**src/rtl/mem_port_arbiter.sv**
```systemverilog
// Two-requester arbiter sharing one synchronous-read memory port (issue cycle, then data cycle for reads).
// Optional statistics counters are compiled in when MEM_ARB_STATS_EN is defined.
module mem_port_arbiter #(
    parameter int DATA_W     = 16,
    parameter int ADDR_W     = 16,
    parameter int PRIO0      = 0,
    parameter int STARVE_MAX = 8
) (
    input  logic              clk,
    input  logic              reset,
    input  logic              r0_req,
    input  logic              r0_we,
    input  logic [ADDR_W-1:0] r0_addr,
    input  logic [DATA_W-1:0] r0_wdata,
    output logic              r0_gnt,
    output logic              r0_rvalid,
    input  logic              r1_req,
    input  logic              r1_we,
    input  logic [ADDR_W-1:0] r1_addr,
    input  logic [DATA_W-1:0] r1_wdata,
    output logic              r1_gnt,
    output logic              r1_rvalid,
    output logic [DATA_W-1:0] rdata,
    output logic [ADDR_W-1:0] mem_addr,
    output logic [DATA_W-1:0] mem_wdata,
    output logic              mem_we,
    input  logic [DATA_W-1:0] mem_rdata
`ifdef MEM_ARB_STATS_EN
    ,
    output logic [15:0]       gnt_cnt0,
    output logic [15:0]       gnt_cnt1,
    output logic [15:0]       conflict_cnt
`endif
);

    typedef enum logic [1:0] {IDLE, ISSUE, DATA} state_t;

    localparam logic [7:0] STARVE_LIM = 8'(STARVE_MAX);

    state_t            state_reg, state_next;
    logic              owner_reg;
    logic              we_reg;
    logic [ADDR_W-1:0] addr_reg;
    logic [DATA_W-1:0] wdata_reg;
    logic              last_gnt_reg;
    logic [7:0]        starve_reg;

    logic [1:0]        req_vec, we_vec, gnt_vec, rvalid_vec, cand_vec;
    logic [ADDR_W-1:0] addr_vec [2];
    logic [DATA_W-1:0] wdata_vec [2];
    logic              arb_edge, win_any, tie_to_r1, pick1;

    assign req_vec      = {r1_req, r0_req};
    assign we_vec       = {r1_we, r0_we};
    assign addr_vec[0]  = r0_addr;
    assign addr_vec[1]  = r1_addr;
    assign wdata_vec[0] = r0_wdata;
    assign wdata_vec[1] = r1_wdata;

    // A requester holding gnt this cycle still shows its old request, so it sits out this edge.
    genvar gi;
    generate
        for (gi = 0; gi < 2; gi++) begin : g_req
            assign gnt_vec[gi]    = (state_reg == ISSUE) && (owner_reg == 1'(gi));
            assign rvalid_vec[gi] = (state_reg == DATA) && (owner_reg == 1'(gi));
            assign cand_vec[gi]   = req_vec[gi] && !gnt_vec[gi];
        end
    endgenerate

    always_comb begin
        arb_edge   = 1'b0;
        tie_to_r1  = 1'b0;
        state_next = state_reg;
        case (state_reg)
            IDLE:    arb_edge = 1'b1;
            ISSUE:   arb_edge = we_reg;
            DATA:    arb_edge = 1'b1;
            default: arb_edge = 1'b0;
        endcase
        win_any = arb_edge && (cand_vec != 2'b00);
        if (PRIO0 == 0) begin
            tie_to_r1 = !last_gnt_reg;
        end else begin
            tie_to_r1 = (starve_reg == STARVE_LIM);
        end
        pick1 = cand_vec[1] && (!cand_vec[0] || tie_to_r1);
        case (state_reg)
            IDLE:    state_next = win_any ? ISSUE : IDLE;
            ISSUE:   state_next = !we_reg ? DATA : (win_any ? ISSUE : IDLE);
            DATA:    state_next = win_any ? ISSUE : IDLE;
            default: state_next = IDLE;
        endcase
    end

    always_ff @(posedge clk) begin
        if (!reset) begin
            state_reg    <= IDLE;
            owner_reg    <= 1'b0;
            we_reg       <= 1'b0;
            addr_reg     <= '0;
            wdata_reg    <= '0;
            last_gnt_reg <= 1'b1;
            starve_reg   <= '0;
        end else begin
            state_reg <= state_next;
            if (win_any) begin
                owner_reg    <= pick1;
                we_reg       <= we_vec[pick1];
                addr_reg     <= addr_vec[pick1];
                wdata_reg    <= wdata_vec[pick1];
                last_gnt_reg <= pick1;
                if (PRIO0 != 0) begin
                    if (pick1) begin
                        starve_reg <= '0;
                    end else if (cand_vec[1]) begin
                        starve_reg <= starve_reg + 8'd1;
                    end
                end
            end
        end
    end

    assign r0_gnt    = gnt_vec[0];
    assign r1_gnt    = gnt_vec[1];
    assign r0_rvalid = rvalid_vec[0];
    assign r1_rvalid = rvalid_vec[1];
    assign mem_addr  = addr_reg;
    assign mem_wdata = wdata_reg;
    assign mem_we    = (state_reg == ISSUE) && we_reg;
    assign rdata     = (state_reg == DATA) ? mem_rdata : '0;

`ifdef MEM_ARB_STATS_EN
    always_ff @(posedge clk) begin
        if (!reset) begin
            gnt_cnt0     <= '0;
            gnt_cnt1     <= '0;
            conflict_cnt <= '0;
        end else begin
            if (gnt_vec[0]) begin
                gnt_cnt0 <= gnt_cnt0 + 16'd1;
            end
            if (gnt_vec[1]) begin
                gnt_cnt1 <= gnt_cnt1 + 16'd1;
            end
            if (arb_edge && (cand_vec == 2'b11)) begin
                conflict_cnt <= conflict_cnt + 16'd1;
            end
        end
    end
`endif

endmodule

```
**config.mk**
```make
export PLATFORM = ihp-sg13g2
export DESIGN_NAME = mem_port_arbiter
export DESIGN_NICKNAME = d
export VERILOG_FILES = /design/src/rtl/mem_port_arbiter.sv
export SDC_FILE = /design/constraint.sdc
export NUM_CORES = 1
export LEC_CHECK = 0
export ABC_AREA = 1
export BUFFER_PORTS_ARGS = -buffer_cell sg13g2_buf_2
export CAP_MARGIN = 20
export CORE_MARGIN = 20
export CORE_UTILIZATION = 35
export DETAILED_ROUTE_END_ITERATION = 8
export PLACE_DENSITY = 0.73
export SKIP_LAST_GASP = 1
export SLEW_MARGIN = 10
export SYNTH_ARGS = -nofsm -noshare
export SYNTH_HDL_FRONTEND = slang
export SYNTH_SLANG_ARGS = --single-unit
```
**constraint.sdc**
```tcl
create_clock -name clk -period 2.3 [get_ports clk]
set_clock_uncertainty 0.1 [all_clocks]
set_input_delay 0.23 -clock clk [delete_from_list [all_inputs] [get_ports clk]]
set_output_delay 0.23 -clock clk [all_outputs]
set_load 0.01 [all_outputs]
```
* After elaboration in Yosys (flattened, before gate mapping)
Index checks and enable logic that the tools add are counted.
Word-level totals: flip-flop bits (word level) 37, input port bits 86
Cells by class: order comparisons 2, eq/ne operators 2, multiplexer cells 13, bitwise operators 2, reduce and logical (&&, ||, !) cells 17
Operator list (count):
- $mux W16 | 7
- $logic_and A1 B1 Y1 | 9
- $logic_not A1 Y1 | 4
- $pmux W2 S2 | 1
- $mux W1 | 3
- $eq A2 B1 Y1 const B | 1
- $eq A2 B2 Y1 const B | 1
- $ge A2 B2 Y1 const B | 1
- $logic_not A2 Y1 | 1
- $lt A1 B2 Y1 const B | 1
- $mux W2 | 1
- $not A1 Y2 | 1
- $pmux W1 S2 | 1
- $reduce_bool A2 Y1 | 1
- $reduce_or A2 Y1 | 1
- $logic_or A1 B1 Y1 | 1
- $not A1 Y1 | 1

* Logic depth before layout (Yosys ltp)
Gate-level depths: netlist of the first run.
depth in word-level cells 11, gate-level depth with buffers 11

* Least setup slack after synthesis of the first run
OpenSTA, ideal clock, no wires.
kind reg2reg, from register state_reg[1], to register addr_reg[0], in the netlist mem_addr[0], library setup time 0.118 ns, arrival time 0.855 ns, data required time 2.082 ns, path slack 1.227 ns, cell stages (with the launch flop) 11, period minus slack after synthesis 1.073 ns, cell sequence dfrbpq_1 -> inv_4 -> nand3_1 -> nand3_1 -> buf_4 -> nand2_2 -> buf_4 -> nand2_2 -> nand2_1 -> nor2b_1 -> nor2b_1
Between the ends: cells in the longest elaborated chain, start to end 11
RTL lines:
- from (decl) | RTL line 40 | state_t state_reg, state_next;
- from (signal assigned) | RTL line 105 | state_reg <= state_next;
- $eq A2 B1 Y1 | RTL line 64, 74
- $logic_and A1 B1 Y1 | RTL line 64 | assign gnt_vec[gi] = (state_reg == ISSUE) && (owner_reg == 1'(gi));
- $logic_not A1 Y1 | RTL line 66 | assign cand_vec[gi] = req_vec[gi] && !gnt_vec[gi];
- $logic_and A1 B1 Y1 | RTL line 66
- $logic_not A1 Y1 | RTL line 86 | pick1 = cand_vec[1] && (!cand_vec[0] || tie_to_r1);
- $logic_or A1 B1 Y1 | RTL line 86
- $logic_and A1 B1 Y1 | RTL line 86
- $not A1 Y2 (not written as such) | RTL line 109 | addr_reg <= addr_vec[pick1];
- $mux W16 (not written as such) (3 in series) | RTL line 109
- to (signal assigned) | RTL line 109
- to (decl) | RTL line 43 | logic [ADDR_W-1:0] addr_reg;
Parallel ways exist; a longest one is shown, timed or not. The select of a mux whose other input is x is not followed. A chain may end at the register's enable or synchronous reset.

* Worst setup path in the final report of the first run
from register state_reg[1], to register we_reg
Between the ends: cells in the longest elaborated chain, start to end 9
RTL lines:
- $eq A2 B1 Y1 | RTL line 64, 74
- $logic_and A1 B1 Y1 | RTL line 64
- $logic_not A1 Y1 | RTL line 66
- $logic_and A1 B1 Y1 | RTL line 66
- $logic_not A1 Y1 | RTL line 86
- $logic_or A1 B1 Y1 | RTL line 86
- $logic_and A1 B1 Y1 | RTL line 86
- $mux W1 (not written as such) (2 in series) | RTL line 108 | we_reg <= we_vec[pick1];
- to (signal assigned) | RTL line 108
- to (decl) | RTL line 42 | logic we_reg;
Parallel ways exist; a longest one is shown, timed or not. The select of a mux whose other input is x is not followed.

==> run metrics, run 1 <==
hold_sp reset; CTS tree done; Slew HR 91.4%; Metal2 Wirelength 6220 um; num rows 28; Crit Path Category reg2reg; critical path startpoint state_reg[1]$_SDFF_PN0_; Finished Core Util between 50% and 60%; Total Wirelength 11400 um; Critical Path Source Type register; Post-synth top cells nor2b_1 (78), nand2_1 (62), dfrbpq_1 (37); unrepaired setup endpoints after global routing no; dominant cell by count in the synthesized netlist nor2b_1; # H-tree levels 3; max cap viols 0; Syn Std Cell Area 4300 um^2; Worst Hold Endpoint mem_wdata[0]$_SDFFE_PN0P_; hold buffer count at CTS 0; Max Slew Vio Count 0; maximum vdd drop around 3.5 mV; worst slew pin tran ~0.21 ns; top post-synthesis cells by area dfrbpq_1 (42%), nor2b_1 (16%), nand2_1 (10%), nand3_1 (7.6%), a21oi_1 (6.5%); antenna cells 0; Final Hold Vio Count 0; initial antenna violation count 0; Fin Setup TNS 0 ns; Core Box Area 11700 um^2; Antenna Nets Post-Route 0; Tot GR Track Use 6.89%; Root Buffer buf_4; DR iter-0 viols 79; first-pass GRT wire length 17200 um; Max FO, Critical Path 8; Final nets 612; reg2reg start state_reg[1]$_SDFF_PN0_; CP endpoint kind register; Worst Reg-to-Reg Cells 11; I/O pin cnt 139; yosys warns 1; pin count of the biggest net entering global routing 9; WHS around 0.11 ns; Reg-to-Reg End we_reg$_SDFFE_PN0P_; Yosys top cell area share 42.2%; Seq/Total Area, Yosys 42.2%; Final setup viols 0; vias in the first global route 2678; CTS sink cnt 37; post-CTS sizing 0; DR vias 2457; CP delay by family, top buffers and inverters; Slowest Stage Delay on Critical Path approximately 0.24 ns; layout cell share with drive strength beyond 1 around 31%; setup bufs post-CTS 0; Die Span Y 151 um; Tapcell Cnt 0; Final WS setup 0.790 ns; crit path max-delay cell type dfrbpq_1; total gr overflow 0; Starting Density 36.8%; critical path's most frequent cell nand2_1; max-fanout violation count 0; min-delay worst type in2reg; Die ar. around 23000 um^2; Highest Clock Rate between 600 and 700 MHz; Clock Path Buffers 2; Inserted Clock Buffers 9; post-synth cell types 18; Hold Path Depth 3; CP Data Required Time 2.31 ns; DRC violations left 0; wire per inst roughly 22 um; Clock Pin Slew Worst Setup and Hold Paths approximately 0.040 ns; prevailing post-synth register cell dfrbpq_1; post-DR vias/cell 4.66; syn_area_per_cell 12.9 um^2; clock latency on the worst-skew pair 0.23 ns; # port buffers 138; cells after synthesis 333; WL Metal4 92 um; DP HPWL 9790 um; Tcrit/Tclk final 65.6%; Pre-antenna DRT Iters 4; area leader, netlist dfrbpq_1; status finished clean; min Tclk post-route between 1.5 and 2 ns; crit-path cells inv_4 -> nand3_1 -> nand2_1 -> nand2_1 -> nand2_2 -> inv_2 -> buf_1 -> buf_1 -> nand2_1 -> nor2b_1 -> nor2b_1; RD Place Congestion 0.561; fillcell total between 700 and 800; WP buf/inv 4; synthesis-to-finish area growth 38.2%; #FFs+latches synth 37; Die W 151 um; Metal3 WL 5120 um; worst slack, placed 0.791 ns; Worst R2R Setup Slack 0.79 ns; static leakage between 300 and 400 nW; power density over the cells 291 nW/um^2; worst path arrival time 1.52 ns
==> how the worst max path moves through the flow <==
stage                                    end  depth (start not counted)
detailed placement       we_reg$_SDFFE_PN0P_                         11
global placement         we_reg$_SDFFE_PN0P_                         11
floorplan           mem_addr[0]$_SDFFE_PN0P_                         10
CTS                      we_reg$_SDFFE_PN0P_                         11
finish                   we_reg$_SDFFE_PN0P_                         11
global route             we_reg$_SDFFE_PN0P_                         11
==> cells by family (layout without fill, tap and decap cells) <==
logic type / after synthesis / after routing / synth area share (%)
buffers and inverters: 59 / 217 / 10.3
flip-flops: 37 / 37 / 42.2
AND/OR/NAND/NOR: 199 / 199 / 39.5
other: 1 / 37 / 0.169
AO/OA/AOI/OAI: 37 / 37 / 7.81
==> per-layer routing <==
metal / GRT usage, % / vias up / share of wire [%]
Metal1: - / 1405 / -
Metal2: 17.1 / 1029 / 54
Metal3: 11.1 / 23 / 45
Metal4: 0 / 0 / 0.80
Metal5: 0 / - / 0
==> cell type report <==
cell class	count	area, um^2	share of cell area [%]
repair buffers	167	1460	24.6
multi-input cells	236	2030	34.2
inverters	38	218	3.66
tie cells	37	269	4.52
clock buffers	9	131	2.20
clock inverters	3	16.3	0.275
flip-flops and latches	37	1810	30.5
==> where the power goes <==
group	internal [mW]	switching, mW
Combinational	0.200	0.223
Clock	0.147	0.151
Sequential	0.977	0.0290
==> worst min-delay path, cell delays in order <==
cell and delay, ns:
buf_2 0.10, o21ai_1 0.05, nor2_1 0.03
==> cells in the final DEF (no fill, tap or decap) <==
cell type	synthesis	final
dfrbpq_1	37	37
a21oi_1	31	31
nand2_2	12	12
nand3_1	36	36
nor2_1	9	9
nor2b_1	78	78
o21ai_1	6	6
inv_1	34	37
inv_4	1	1
buf_1	11	29
inv_2	3	3
buf_2	3	138
nand2_1	62	62
nand2b_1	1	1
buf_4	5	9
tiehi	1	37
nor3_1	1	1
==> through the flow <==
step / cell area (um^2) / power [mW] / cells
4_1_cts: 5940 / 1.74 / 527
6_report: 5940 / 1.73 / 527
2_1_floorplan: 4560 / 1.28 / 369
3_3_place_gp: 5800 / 1.44 / 515
3_5_place_dp: 5800 / 1.44 / 515
5_1_grt: 5940 / 1.82 / 527
(Power assumes the default switching activity.)
==> run 2: changes to the inputs <==
- ABC_AREA: 1 -> 0
- clock period: 2.3 -> 1.4 ns (I/O delays scaled with it)
==> run 2 against run 1 <==
Cell count down 4.6%. Sequential cell count unchanged. Global-route usage up 0.35 points. Sequential share of layout area down 2.5 points. Non-clock buffer count up 42. Synthesized cell count down 18%. Critical path type unchanged.
==> run metrics, run 2 <==
antenna cells 0; worst slew pin tran 0.287 ns; FF+latch area between 1500 and 2000 um^2; synthesis-to-finish area growth 47.9%; layout cell share with drive strength beyond 1 39.2%; Post-synth top cells and2_1 (53), inv_1 (38), dfrbpq_1 (37); DR vias between 2000 and 3000; Tot GR Track Use 7.25%; Crit Path Category reg2reg; Metal4 GRT Util 0%; first-pass GRT wire length ~19000 um; crit path max-delay cell type dfrbpq_1; fillcell total 677; Starting Density between 30% and 40%; Highest Clock Rate 762 MHz; worst path arrival time 1.29 ns; Multi-input gate area about 1900 um^2; Metal2 usage 18.3%; initial antenna violation count 0; Antenna Nets Post-Route 0; Syn Std Cell Area 4380 um^2; prevailing post-synth register cell dfrbpq_1; static leakage approximately 380 nW; syn_area_per_cell 16.0 um^2; max cap viols 0; Total Wirelength between 10000 and 15000 um; max-fanout violation count 0; Final Hold Vio Count 0; Core Box Area 11800 um^2; critical path's most frequent cell buf_2; Root Buffer buf_4; maximum vdd drop 8.66 mV; CTS tree done; Clock Path Buffers 2; Tapcell Cnt 0; unrepaired setup endpoints after global routing no; Final setup viols 0; # H-tree levels 3; min-delay worst type in2reg; post-synth cell types 22; cells after synthesis 273; CP Data Required Time roughly 1.4 ns; dominant cell by count in the synthesized netlist and2_1; CP endpoint kind register; Pre-antenna DRT Iters 4; area leader, netlist dfrbpq_1; Seq/Total Area, Yosys 41.4%; Yosys top cell area share 41.4%; num rows 28; Max Slew Vio Count 0; power density over the cells 445 nW/um^2; I/O pin cnt approximately 140; Final nets approximately 590; Die W 152 um; CTS sink cnt 37; DRC violations left 0; Die ar. approximately 23000 um^2; #FFs+latches synth 37; yosys warns 1; DP HPWL 10300 um; Slowest Stage Delay on Critical Path about 0.23 ns; vias in the first global route about 2700; Finished Core Util roughly 55%; wire per inst 24.8 um; Critical Path Source Type register; # port buffers 138; clock latency on the worst-skew pair 0.23 ns; Max FO, Critical Path 8; GRT Metal3 Usage between 10% and 20%; crit-path cells mux2_1 -> a22oi_1 -> buf_2 -> buf_2 -> a21oi_2 -> a221oi_1; DR iter-0 viols roughly 160; status finished clean; commonest cells after routing, fill and taps aside buf_2 (148), and2_1 (53), inv_1 (41); Clock Pin Slew Worst Setup and Hold Paths approximately 0.040 ns; Inserted Clock Buffers 9; total gr overflow 0; pin count of the biggest net entering global routing 9; top post-synthesis cells by area dfrbpq_1 (41%), and2_1 (11%), a221oi_1 (11%), a21oi_2 (11%), o21ai_1 (7.0%); Fin Setup TNS 0 ns; commonest non-fill, non-tap cell in the layout buf_2; Tcrit/Tclk final between 90% and 100%; Slew HR 88.5%; Die Span Y ~150 um; post-DR vias/cell approximately 5; RD Place Congestion 0.635; min Tclk post-route roughly 1.3 ns; busiest grt layer Metal2
[run 2: cell types whose count changed after synthesis, sizes merged, moves of 2 or more]
cell / previous run / this run
nand2: 74 / 3
mux2: 0 / 2
nor2: 9 / 0
buf: 21 / 27
nor2b: 78 / 4
o21ai: 6 / 34
a221oi: 0 / 33
and2: 0 / 53
nand3: 36 / 0
a21oi: 31 / 36
[run 2: worst paths after layout]
kind                                              from                   endpoint  slack, ns  depth (start not counted)
worst max register to register  owner_reg$_SDFFE_PN0P_   mem_addr[3]$_SDFFE_PN0P_       0.09                          6
worst max-delay path            owner_reg$_SDFFE_PN0P_   mem_addr[3]$_SDFFE_PN0P_       0.09                          6
worst min-delay path                       r0_wdata[8]  mem_wdata[8]$_SDFFE_PN0P_       0.02                          3
worst min register to register     we_reg$_SDFFE_PN0P_    state_reg[1]$_SDFF_PN0_       0.19                          1
[run 2: stage by stage]
step / area (um^2) / hold slack [ns] / cells / power (mW) / setup WS (ns)
6_report: 6480 / 0.0155 / 503 / 2.88 / 0.0870
4_1_cts: 6400 / 0.00236 / 499 / 2.89 / 0.00569
5_1_grt: 6480 / 0.000699 / 503 / 3.03 / 0.000552
2_1_floorplan: 4640 / 0.158 / 309 / 2.10 / 0.341
3_5_place_dp: 5880 / 0.186 / 464 / 2.36 / 0.000665
3_3_place_gp: 5880 / 0.182 / 464 / 2.34 / 0.0545
[run 2: worst max-delay path, delay by kind of cell (launching register included)]
family / cells / cell delay, ns
flops: 1 / 0.23
mux: 1 / 0.18
compound gates: 3 / 0.34
buf+inv: 2 / 0.32
[run 2: cell families after synthesis]
group	after synthesis	synth area share (%)
compound gates	104	29.7
buf+inv	65	14.5
simple gates	64	13.4
flops	37	41.4
mux	2	0.829
other cells	1	0.166
[run 2: cell type report]
type | count | area share (%)
multi-input combinational | 170 | 29.7
clock inverter | 3 | 0.252
timing repair buffer | 209 | 32.7
clock buffer | 9 | 2.02
inverter | 38 | 3.19
tie | 37 | 4.15
sequential | 37 | 28.0
[run 2: what timing repair did]
item                       CTS  global route
pin swaps                    1             1
setup buffers                0             1
resized for setup            0             2
hold endpoints to repair    23             3
setup endpoints to repair    1            29
hold buffers                23             3
[run 2: report_power, final]
part	internal [mW]	switching [mW]	total [mW]
registers	1.59	0.0465	1.64
clock network	0.242	0.250	0.492
logic	0.374	0.381	0.754
[run 2: routing by layer]
metal	vias to the layer above	wire length [um]	part of all wire, %
Metal5	-	0	0
Metal4	0	184	1.5
Metal3	39	5730	46
Metal2	1148	6570	53
Metal1	1392	-	-
